### config.mk
export PLATFORM = asap7
export DESIGN_NAME = word_lane_serdes
export DESIGN_NICKNAME = d
export VERILOG_FILES = /design/src/rtl/word_lane_serdes.sv
export SDC_FILE = /design/constraint.sdc
export NUM_CORES = 1
export LEC_CHECK = 0
export ABC_CLOCK_PERIOD_IN_PS = 580
export BUFFER_PORTS_ARGS = -buffer_cell BUFx4_ASAP7_75t_R
export CAP_MARGIN = 10
export CELL_PAD_IN_SITES_DETAIL_PLACEMENT = 1
export CELL_PAD_IN_SITES_GLOBAL_PLACEMENT = 2
export CORE_MARGIN = 1
export CORE_UTILIZATION = 40
export CORNER = TC
export DETAILED_ROUTE_END_ITERATION = 10
export GPL_TIMING_DRIVEN = 0
export PLACE_DENSITY = 0.86
export RECOVER_POWER = 50
export SETUP_SLACK_MARGIN = 50.0
export SLEW_MARGIN = 20
export SYNTH_ARGS = -nofsm -noshare
export SYNTH_HDL_FRONTEND = slang
export SYNTH_SLANG_ARGS = --single-unit
### constraint.sdc
# times in ps, capacitances in fF
create_clock -name clk -period 580 [get_ports clk]
set_clock_uncertainty 15 [all_clocks]
set_input_delay 29 -clock clk [delete_from_list [all_inputs] [get_ports clk]]
set_output_delay 29 -clock clk [all_outputs]
set_load 0.5 [all_outputs]
### src/rtl/word_lane_serdes.sv
// word_lane_serdes
//   Bidirectional word <-> lane converter. In P2S mode a LANES*LANE_W word
//   is accepted on the p-side handshake and streamed out one lane per
//   s-side transfer. In S2P mode lanes are collected from the s-side and the
//   assembled word is presented on the p-side until taken.
//
// Ports
//   clk, rst      : clock, asynchronous active-low reset
//   mode          : 0 = P2S, 1 = S2P (sampled only while idle)
//   abort         : synchronous flush back to idle
//   pvalid_i/pready_o/pdata_i          : P2S word input
//   svalid_o/sready_i/sdata_o/slast_o  : P2S lane output
//   svalid_i/sready_o/sdata_i          : S2P lane input
//   pvalid_o/pready_i/pdata_o          : S2P word output
//   busy_o        : high whenever not idle
module word_lane_serdes #(
  parameter int LANE_W    = 8,
  parameter int LANES     = 4,
  parameter int MSB_FIRST = 1
) (
  input  logic                      clk,
  input  logic                      rst,
  input  logic                      mode,
  input  logic                      abort,
  input  logic                      pvalid_i,
  output logic                      pready_o,
  input  logic [LANE_W*LANES-1:0]   pdata_i,
  output logic                      svalid_o,
  input  logic                      sready_i,
  output logic [LANE_W-1:0]         sdata_o,
  output logic                      slast_o,
  input  logic                      svalid_i,
  output logic                      sready_o,
  input  logic [LANE_W-1:0]         sdata_i,
  output logic                      pvalid_o,
  input  logic                      pready_i,
  output logic [LANE_W*LANES-1:0]   pdata_o,
  output logic                      busy_o
);

  localparam int WORD_W = LANE_W * LANES;
  localparam int CNT_W  = $clog2(LANES);
  localparam logic [CNT_W-1:0] LAST_CNT = CNT_W'(LANES - 1);

  typedef enum logic [1:0] {IDLE, P2S_SHIFT, S2P_COLLECT, S2P_HOLD} state_t;

  state_t              state_reg, state_next;
  logic [CNT_W-1:0]    cnt_reg, cnt_next;
  logic [WORD_W-1:0]   shift_reg;   // word being serialised
  logic [WORD_W-1:0]   word_reg;    // word being collected
  logic [WORD_W-1:0]   word_next;
  logic [WORD_W-1:0]   pdata_reg;   // last completed S2P word
  logic                load;        // capture pdata_i into shift_reg
  logic                lane_wr;     // write sdata_i into lane cnt
  logic                capture;     // final lane accepted: publish word
  logic [LANE_W-1:0]   shift_lane [LANES];

  // Lane k sits at the top of the word when MSB_FIRST, at the bottom
  // otherwise. The same mapping serves both directions.
  for (genvar gi = 0; gi < LANES; gi++) begin : g_lane
    localparam int POS = (MSB_FIRST != 0) ? (LANES - 1 - gi) : gi;
    assign shift_lane[gi] = shift_reg[POS*LANE_W +: LANE_W];
    assign word_next[POS*LANE_W +: LANE_W] =
      (lane_wr && (cnt_reg == CNT_W'(gi))) ? sdata_i : word_reg[POS*LANE_W +: LANE_W];
  end

  always_ff @(posedge clk or negedge rst) begin
    if (!rst) begin
      state_reg <= IDLE;
      cnt_reg   <= '0;
      shift_reg <= '0;
      word_reg  <= '0;
      pdata_reg <= '0;
    end else begin
      state_reg <= state_next;
      cnt_reg   <= cnt_next;
      word_reg  <= word_next;
      if (load)    shift_reg <= pdata_i;
      if (capture) pdata_reg <= word_next;
    end
  end

  always_comb begin
    state_next = state_reg;
    cnt_next   = cnt_reg;
    load       = 1'b0;
    lane_wr    = 1'b0;
    capture    = 1'b0;
    pready_o   = 1'b0;
    svalid_o   = 1'b0;
    slast_o    = 1'b0;
    sready_o   = 1'b0;
    pvalid_o   = 1'b0;
    busy_o     = (state_reg != IDLE);

    unique case (state_reg)
      IDLE: begin
        if (!mode) begin
          pready_o = 1'b1;
          if (pvalid_i) begin
            load       = 1'b1;
            cnt_next   = '0;
            state_next = P2S_SHIFT;
          end
        end else begin
          cnt_next   = '0;
          state_next = S2P_COLLECT;
        end
      end
      P2S_SHIFT: begin
        svalid_o = 1'b1;
        slast_o  = (cnt_reg == LAST_CNT);
        // Final lane leaving this cycle frees the shift register, so a new
        // word can be taken on the same edge with no bubble.
        pready_o = (cnt_reg == LAST_CNT) && sready_i;
        if (sready_i) begin
          if (cnt_reg == LAST_CNT) begin
            cnt_next = '0;
            if (pvalid_i) load = 1'b1;
            else          state_next = IDLE;
          end else begin
            cnt_next = cnt_reg + CNT_W'(1);
          end
        end
      end
      S2P_COLLECT: begin
        sready_o = 1'b1;
        if (svalid_i) begin
          lane_wr = 1'b1;
          if (cnt_reg == LAST_CNT) begin
            capture    = 1'b1;
            cnt_next   = '0;
            state_next = S2P_HOLD;
          end else begin
            cnt_next = cnt_reg + CNT_W'(1);
          end
        end
      end
      S2P_HOLD: begin
        pvalid_o = 1'b1;
        if (pready_i) state_next = IDLE;
      end
      default: state_next = IDLE;
    endcase

    // Abort wins over any handshake; readies drop so no transfer is implied.
    if (abort) begin
      state_next = IDLE;
      cnt_next   = '0;
      load       = 1'b0;
      lane_wr    = 1'b0;
      capture    = 1'b0;
      pready_o   = 1'b0;
      sready_o   = 1'b0;
    end
  end

  assign sdata_o = (state_reg == P2S_SHIFT) ? shift_lane[cnt_reg] : '0;
  assign pdata_o = pdata_reg;

endmodule

==> flow_metrics.py, run 1 <==
metrics = {
    "clock_tree": {
        "cts-root-buf": "BUFx4",
        "clock_latency_ps": 65,
        "numCtsBuffers": 9,
        "cts_htree_levels": 3,
        "cts.clk_slew.worst_paths_ps": 28,
        "clock_path_buffers": 2,
        "cts.sinks": 92,
        "cts_tree": "built",
        "cts_setup_buffers": 0,
    },
    "setup_path": {
        "path_buf_inv": 3,
        "path_cells": "BUFx2 > BUFx2 > NAND2x1 > OA211x2 > OA21x2 > BUFx4",
        "worst_setup_path_end_kind": "output pin",
        "worstPathArrival_ps": 343,
        "critPathMaxStageDelay_ps": 77,
        "crit_type": "reg -> out",
        "path_max_fanout": 10,
        "crit_family": "buffers and inverters",
        "crit_path_frequent_cell": "BUFx2",
        "cp.required_ps": 536,
        "cp-start-kind": "flop",
        "crit_path_top_delay_cell": "DFFASRHQNx1",
    },
    "timing": {
        "rsz0062_at_grt": "no",
        "min_period_ps": 387,
        "relSlewSlack": -0.305,
        "fmax_mhz": 2580,
        "final_hold_viol_count": 0,
        "hold_slack_ps": 7.82,
        "drv_slew": 93,
        "setup_viol": 0,
        "tightest_slew_ps": 418,
        "fin_tns_setup_ps": 0,
        "min_period_over_period": 0.668,
    },
    "yosys": {
        "yosys.area.top_type": "DFFASRHQNx1",
        "yosysMostFrequentCell": "DFFASRHQNx1",
        "async_flop_share": 1.00,
        "synth_area_leaders": "DFFASRHQNx1, OA21x2, NAND2x1, AO21x1, AND2x2",
        "ys_ff_latch": 92,
        "synthCells": 442,
        "syn_area_sq_um": 65.2,
        "synth-main-ff-cell": "DFFASRHQNx1",
        "synth_common_cells": "DFFASRHQNx1, NAND2x1, OA21x2, INVx1, AO21x1",
        "synthDominantCellAreaShare": 0.535,
        "synth_area_per_cell_sq_um": 0.148,
        "seq_area_frac_synth": 0.535,
        "ys_warn_count": 1,
        "synth_cell_types": 28,
    },
    "drt": {
        "drtAntennaViolNets": 0,
        "routed.top_layer": "M5",
        "via_count": 4956,
        "drtPass1Iterations": 3,
        "drt_iter0_markers": 80,
        "wl_m3_microns": 880,
        "drc": 0,
        "drt-m2-wl_microns": 548,
        "finalWirelength_microns": 1610,
        "wl_per_cell_microns": 1.95,
        "m4WireLength_microns": 130,
        "avgViaCountPerCell": 6.03,
    },
    "status": {
        "violations": "slew limit",
        "outcome": "finished with violations",
    },
    "worst_hold_path": {
        "hold_path.class": "in -> reg",
    },
    "place": {
        "port_buffers": 92,
        "dp_hpwl_microns": 1100,
        "gp_congestion": 0.549,
    },
    "floorplan": {
        "start_util": 0.403,
        "die-height_microns": 14.8,
        "die-area_sq_um": 218,
        "core_sq_um": 162,
        "num_rows": 47,
        "die_x_microns": 14.8,
        "io_pins": 94,
    },
    "layout": {
        "drive_gt1_frac": 0.470,
        "syn2layout_area_growth_pct": 37.7,
        "antennaDiodeCount": 0,
        "final_nets": 771,
    },
    "global_route": {
        "grt_max_degree": 93,
        "grt_pass1_wl_microns": 2550,
        "grt_pass1_vias": 5057,
        "overflow": 0,
        "grt.total_usage": 0.0950,
    },
    "power_and_ir_drop": {
        "ir_drop_mv": 1.86,
        "power.leakage_nw": 68.8,
        "power.density_mw_per_mm2": 7980,
    },
    "job": {
        "cap_violations": 0,
    },
}
==> kinds of logic (layout without fill, tap and decap cells) <==
kind of cell / count (synthesis) / count (layout) / synth area share
and+or+nand+nor: 139 / 139 / 0.193
AOI/OAI and AO/OA: 126 / 126 / 0.196
DFF: 92 / 92 / 0.535
buffers and inverters: 83 / 278 / 0.0740
other: 1 / 92 / 0.000671
xor gates and xnor gates: 1 / 1 / 0.00246
==> cell type report <==
| cell class | instances | area, sq um |
|---|---|---|
| Inverter | 55 | 2.43 |
| Tie cell | 92 | 4.02 |
| Fill cell | 1185 | 71.9 |
| Timing Repair Buffer | 179 | 15.7 |
| Tap cell | 94 | 2.74 |
| Buffer | 28 | 2.39 |
| Sequential cell | 92 | 34.9 |
| Multi-Input combinational cell | 266 | 25.5 |
| Clock inverter | 1 | 0.321 |
| Clock buffer | 15 | 1.82 |
==> final timing paths <==
| kind | cells past startpoint | to | slack, ps | start |
|---|---|---|---|---|
| max | 6 | sdata_o[0] | 193 | cnt_reg[0] |
| min | 4 | pdata_o[0] | 8 | sdata_i[0] |
| max reg2reg | 6 | pdata_o[7] | 252 | state_reg[0] |
| min reg2reg | 1 | pdata_o[6] | 41 | pdata_o[6] |
| max in group asynchronous | 3 | shift_lane[20] | 405 | rst |
| min in group asynchronous | 3 | pdata_o[11] | 57 | rst |
==> per-stage QoR <==
step                      instances  utilization  setup slack [ps]  total power, mW  instance area [sq um]
final                           822        0.555               193            0.716                   89.8
after global placement          719        0.503               259            0.584                   81.3
after floorplan                 533            -               287            0.518                   69.2
after global routing            822        0.555               179            0.742                   89.8
after CTS                       821        0.555               191            0.718                   89.8
after detailed placement        719        0.503               255            0.589                   81.3
==> power breakdown <==
part	switching, mW	total [mW]	leakage [nW]	internal [mW]
combinational	0.124	0.293	49.9	0.170
clock	0.0624	0.121	2.44	0.0585
sequential	0.0411	0.302	16.5	0.261
==> routing by layer <==
metal | GRT usage | vias to the layer above
M4 | 0.0305 | 51
M5 | 0.0271 | 0
M6 | 0 | 0
M2 | 0.183 | 2755
M1 | - | 1894
M7 | 0 | -
M3 | 0.218 | 256
==> what timing repair did <==
action	in CTS	in global routing
gates resized for setup	0	0
hold buffers	86	1
setup endpoints to repair	0	0
endpoints found under the hold margin	132	6
==> worst register-to-register path: cells and delay by family, from the launching register on <==
kind / cells / stage delay (ps)
and+or+nand+nor: 3 / 128
DFF: 1 / 81
buffers and inverters: 2 / 73
AOI/OAI and AO/OA: 1 / 15
==> cell usage in the layout (no fill, tap or decap), types with 2 or more instances in the layout <==
cell / n
OAI21x1: 6
TIEHIx1: 92
NAND2x1: 73
NOR2x1: 8
AND3x1: 4
BUFx4: 100
BUFx3: 9
DFFASRHQNx1: 92
NOR3x1: 2
BUFx10: 2
BUFx6f: 3
OR4x1: 5
INVx1: 54
AND4x1: 3
OA211x2: 16
OR3x1: 5
BUFx2: 106
AO21x1: 37
OA21x2: 64
BUFx8: 2
OR2x2: 3
AND2x2: 32
(Power assumes the default switching activity.)
==> run 2, diff against run 1 <==
ABC_CLOCK_PERIOD_IN_PS = 350   (was 580)
CORE_UTILIZATION = 34   (was 40)
PLACE_DENSITY = 0.78   (was 0.86)
clock period = 350 ps   (was 580 ps; I/O delays follow)
==> run 2 against run 1 <==
The run still ends with slew limit unresolved. Sequential share of layout area is 4.6 points lower. Wire length up 13%. Worst hold slack got worse by 3.8 ps.
==> flow_metrics.py, run 2 (same netlist as run 1, synthesis figures left out) <==
metrics = {
    "status": {
        "outcome": "finished with violations",
        "violations": "slew limit",
    },
    "layout": {
        "antennaDiodeCount": 0,
        "mostFrequentLayoutCell": "BUFx2",
        "drive_gt1_frac": 0.567,
        "layoutNonFillerInstCount": 904,
        "final_nets": 845,
        "fin_util": 0.535,
        "syn2layout_area_growth_pct": 56.1,
        "layout_common_cells": "BUFx2, DFFASRHQNx1, TIEHIx1",
    },
    "global_route": {
        "overflow": 0,
        "grt_pass1_vias": 5356,
        "grt_pass1_wl_microns": 2810,
        "grt_max_degree": 68,
        "grt.total_usage": 0.0899,
    },
    "clock_tree": {
        "cts.clk_slew.worst_paths_ps": 28,
        "clock_path_buffers": 2,
        "cts_tree": "built",
        "cts_htree_levels": 3,
        "clock_latency_ps": 66,
        "numCtsBuffers": 9,
        "cts.sinks": 92,
        "cts-root-buf": "BUFx4",
    },
    "setup_path": {
        "cp-start-kind": "flop",
        "cp.required_ps": 318,
        "path_max_fanout": 6,
        "crit_end": "sdata_o[5]",
        "crit_type": "reg -> out",
        "rr_endpoint": "shift_lane[11]",
        "reg2reg_slack_ps": 41,
        "worst_setup_path_end_kind": "output pin",
        "worstPathArrival_ps": 278,
        "r2r-start": "cnt_reg[0]",
        "crit_start": "cnt_reg[0]",
        "ff2ff_path_depth": 8,
    },
    "floorplan": {
        "io_pins": 94,
        "die-height_microns": 15.9,
        "start_util": 0.343,
        "num_rows": 51,
        "die_x_microns": 15.9,
        "core_sq_um": 190,
        "die-area_sq_um": 251,
    },
    "drt": {
        "wl_per_cell_microns": 2.02,
        "finalWirelength_microns": 1820,
        "drc": 0,
        "drtAntennaViolNets": 0,
        "avgViaCountPerCell": 5.94,
        "via_count": 5368,
        "drtPass1Iterations": 3,
        "drt_iter0_markers": 101,
    },
    "timing": {
        "fmax_mhz": 3220,
        "final_hold_viol_count": 0,
        "relSlewSlack": -0.104,
        "fin_tns_setup_ps": 0,
        "drv_slew": 60,
        "setup_viol": 0,
        "rsz0062_at_grt": "yes",
        "tightest_slew_ps": 353,
        "min_period_ps": 310,
        "min_period_over_period": 0.887,
    },
    "power_and_ir_drop": {
        "ir_drop_mv": 3.44,
        "power.density_mw_per_mm2": 12800,
        "power.leakage_nw": 90.4,
    },
    "place": {
        "gp_congestion": 0.557,
        "port_buffers": 92,
        "dp_cells": 727,
        "dp_hpwl_microns": 1090,
    },
    "worst_hold_path": {
        "hold_path.class": "in -> reg",
    },
    "job": {
        "cap_violations": 0,
    },
}
run 2: area by class of cell:
| cell class | instances | area, sq um |
|---|---|---|
| Fill cell | 1328 | 88.5 |
| Sequential cell | 92 | 34.9 |
| Multi-Input combinational cell | 267 | 29.2 |
| Timing Repair Buffer | 252 | 23.0 |
| Tie cell | 92 | 4.02 |
| Buffer | 28 | 3.79 |
| Tap cell | 102 | 2.97 |
| Inverter | 55 | 2.43 |
| Clock buffer | 11 | 1.06 |
| Clock inverter | 5 | 0.452 |
run 2: power breakdown:
group          internal (mW)  total [mW]  leakage [nW]  switching [mW]
clock network         0.0597       0.171          1.75           0.111
logic                  0.372       0.611          72.2           0.239
registers              0.433       0.524          16.5          0.0912
run 2: worst min path at each step:
stage                 from              to  slack [ps]  depth (start not counted)
2_1_floorplan          rst      cnt_reg[0]         -19                          0
6_report        sdata_i[3]    word_reg[11]           4                          4
3_3_place_gp   pdata_i[13]  shift_lane[13]          37                          2
3_5_place_dp   pdata_i[13]  shift_lane[13]          37                          2
4_1_cts           sready_i      cnt_reg[1]         0.1                          5
5_1_grt         sdata_i[1]     word_reg[9]         0.9                          4
run 2: through the flow:
step | total power, mW | cell area (sq um) | hold WS (ps) | setup WS [ps]
after floorplan | 0.858 | 69.2 | -18.7 | 57.5
after CTS | 1.25 | 97.7 | 0.126 | 37.7
after detailed placement | 0.973 | 81.6 | 37.2 | 28.8
final | 1.31 | 102 | 4.05 | 39.7
after global routing | 1.35 | 102 | 0.851 | 30.3
after global placement | 0.970 | 81.6 | 37.1 | 27.6
run 2: repair_timing:
| action | 4_1_cts | 5_1_grt |
|---|---|---|
| cloned | 7 | 3 |
| gates resized for setup | 92 | 53 |
| setup buffers | 12 | 10 |
| pin swaps | 20 | 20 |
| hold buffers | 126 | 3 |
| endpoints found under the setup margin | 76 | 82 |
| endpoints found under the hold margin | 160 | 5 |
run 2: worst max-delay path, stage by stage (launching register included):
cell and delay (ps):
DFFASRHQNx1 68, BUFx6f 28, BUFx12f 21, NAND2x2 9
OA211x2 36, OA21x2 27, BUFx6f 18
run 2: layer usage:
layer,wire length (microns),share of wire,GRT usage
M5,42,0.023,0.0216
M7,0,0,0
M6,0,0,0
M3,1010,0.55,0.202
M2,644,0.35,0.186
M4,127,0.070,0.0248
==> run 3, diff against run 2 <==
==> constraint.sdc (replaced) <==
# times in ps, capacitances in fF
create_clock -name clk -period 350 [get_ports clk]
set_clock_uncertainty 15 [all_clocks]
set_input_delay 35 -clock clk [delete_from_list [all_inputs] [get_ports clk]]
set_output_delay 35 -clock clk [all_outputs]
set_load 0.5 [all_outputs]
==> run 3 against run 2 <==
Die area unchanged. Final cell count decreased by 3.1%. Maximum frequency decreased by 5.7%. Non-clock buffer count decreased by 30. Via count decreased by 3.2%. Largest power group unchanged. Clock power about the same. Critical path type unchanged. The run now ends clean. Wire length decreased by 5.3%. Register-to-register slack improved by 2 ps.
==> flow_metrics.py, run 3 (same netlist as run 1, synthesis figures left out) <==
metrics = {
    "status": {
        "outcome": "finished, final reports clean",
    },
    "global_route": {
        "grt_max_degree": 93,
        "grt_use_m4": 0.0227,
        "grt_pass1_vias": 5154,
        "grt.total_usage": 0.0837,
        "grt_busiest_layer": "M3",
        "gr-usage-m2": 0.176,
        "m3_usage": 0.185,
        "grt_pass1_wl_microns": 2630,
        "overflow": 0,
    },
    "clock_tree": {
        "cts.clk_slew.worst_paths_ps": 29,
        "clock_latency_ps": 66,
        "numCtsBuffers": 9,
        "cts.sinks": 92,
        "cts_htree_levels": 3,
        "cts-root-buf": "BUFx4",
        "cts_tree": "built",
        "clock_path_buffers": 2,
    },
    "place": {
        "port_buffers": 92,
        "dp_cells": 727,
        "dp_hpwl_microns": 1090,
        "dpl_cell_area_sq_um": 81.6,
        "gp_congestion": 0.557,
    },
    "setup_path": {
        "crit_start": "cnt_reg[0]",
        "crit_type": "reg -> out",
        "ff2ff_path_depth": 7,
        "cp-start-kind": "flop",
        "reg2reg_slack_ps": 43,
        "worstPathArrival_ps": 279,
        "worst_setup_path_end_kind": "output pin",
        "path_max_fanout": 6,
        "r2r-start": "state_reg[0]",
        "rr_endpoint": "pdata_o[26]",
        "cp.required_ps": 300,
    },
    "drt": {
        "wl_per_cell_microns": 1.97,
        "drt_iter0_markers": 111,
        "drc": 0,
        "finalWirelength_microns": 1730,
        "avgViaCountPerCell": 5.93,
        "drtAntennaViolNets": 0,
        "drtPass1Iterations": 4,
        "via_count": 5194,
    },
    "power_and_ir_drop": {
        "power.density_mw_per_mm2": 13000,
        "p_int_mw": 0.857,
        "comb_power_share": 0.471,
        "switching_power_mw": 0.424,
        "power.total_mw": 1.28,
        "power.leakage_nw": 87.5,
        "switching_share": 0.331,
        "ir_drop_mv": 3.27,
        "clockPowerShare": 0.133,
        "p_seq_frac": 0.396,
    },
    "timing": {
        "fin_tns_setup_ps": 0,
        "hold_slack_ps": 3.28,
        "tightest_slew_ps": 190,
        "final_hold_viol_count": 0,
        "min_period_over_period": 0.941,
        "fmax_mhz": 3040,
        "setup_viol": 0,
        "rsz0062_at_grt": "yes",
        "relSlewSlack": 0.407,
        "min_period_ps": 329,
        "drv_slew": 0,
    },
    "floorplan": {
        "die-height_microns": 15.9,
        "core_sq_um": 190,
        "num_rows": 51,
        "start_util": 0.343,
        "die_x_microns": 15.9,
        "io_pins": 94,
        "die-area_sq_um": 251,
    },
    "layout": {
        "design_area_sq_um": 98.8,
        "syn2layout_area_growth_pct": 51.4,
        "layoutNonFillerInstCount": 876,
        "antennaDiodeCount": 0,
        "layout_common_cells": "BUFx2, DFFASRHQNx1, TIEHIx1",
        "drive_gt1_frac": 0.523,
        "final_nets": 817,
        "mostFrequentLayoutCell": "BUFx2",
    },
    "job": {
        "cap_violations": 0,
    },
    "worst_hold_path": {
        "hold_depth": 3,
        "hold_path.class": "in -> reg",
        "hold_end": "word_reg[27]",
        "min-delay-start": "svalid_i",
    },
}
run 3: changes by cell type in the layout (fill, tap and decap cells not counted), sizes merged:
cell	before	now
BUF	291	261
NOR3	2	3
AND2	32	33
run 3: critical path, stage by stage, from the launching register on:
cell	delay, ps
DFFASRHQNx1	69
BUFx6f	29
BUFx12f	21
NAND2x2	9
OA211x2	36
OA21x2	28
BUFx6f	18
run 3: area by class of cell:
cell class / instances / area, sq um
plain buffers: 28 / 3.85
clock buffers: 11 / 1.06
clock inverters: 5 / 0.452
fillers: 1316 / 91.6
inverters: 55 / 2.45
multi-input cells: 269 / 28.4
flip-flops and latches: 92 / 34.9
well taps: 102 / 2.97
tie cells: 92 / 4.02
repair buffers: 222 / 20.7
run 3: per-stage QoR:
| stage | utilization | setup slack (ps) |
|---|---|---|
| 2_1_floorplan | - | 57.5 |
| 3_3_place_gp | 0.429 | 27.6 |
| 6_report | 0.519 | 20.8 |
| 4_1_cts | 0.500 | 20.2 |
| 3_5_place_dp | 0.429 | 28.8 |
| 5_1_grt | 0.519 | 13.4 |
run 3: power groups by stage:
| stage | combinational, mW | sequential, mW | clock (mW) |
|---|---|---|---|
| 6_report | 0.603 | 0.508 | 0.171 |
| 4_1_cts | 0.571 | 0.505 | 0.174 |
| 5_1_grt | 0.629 | 0.513 | 0.183 |
| 2_1_floorplan | 0.356 | 0.502 | 0 |
| 3_5_place_dp | 0.462 | 0.511 | 0 |
| 3_3_place_gp | 0.460 | 0.510 | 0 |
run 3: worst max-delay path by stage:
stage / to / slack, ps
after floorplan: shift_lane[10] / 57
after global placement: pdata_o[5] / 28
after detailed placement: pdata_o[5] / 29
after CTS: sdata_o[1] / 20
after global routing: sdata_o[5] / 13
final: sdata_o[5] / 21
run 3: repair_timing:
item,CTS,global route
setup endpoints to repair,77,82
resized for setup,94,35
hold endpoints to repair,80,21
pin swaps,20,26
gates cloned,6,4
hold buffers,82,6
setup buffers,21,12
run 3: metal layers:
metal | part of all wire | vias to the layer above | wire length [microns]
M5 | 0.027 | 0 | 46
M3 | 0.54 | 230 | 927
M6 | 0 | 0 | 0
M7 | 0 | - | 0
M2 | 0.37 | 2923 | 638
M1 | - | 1990 | -
M4 | 0.065 | 51 | 113
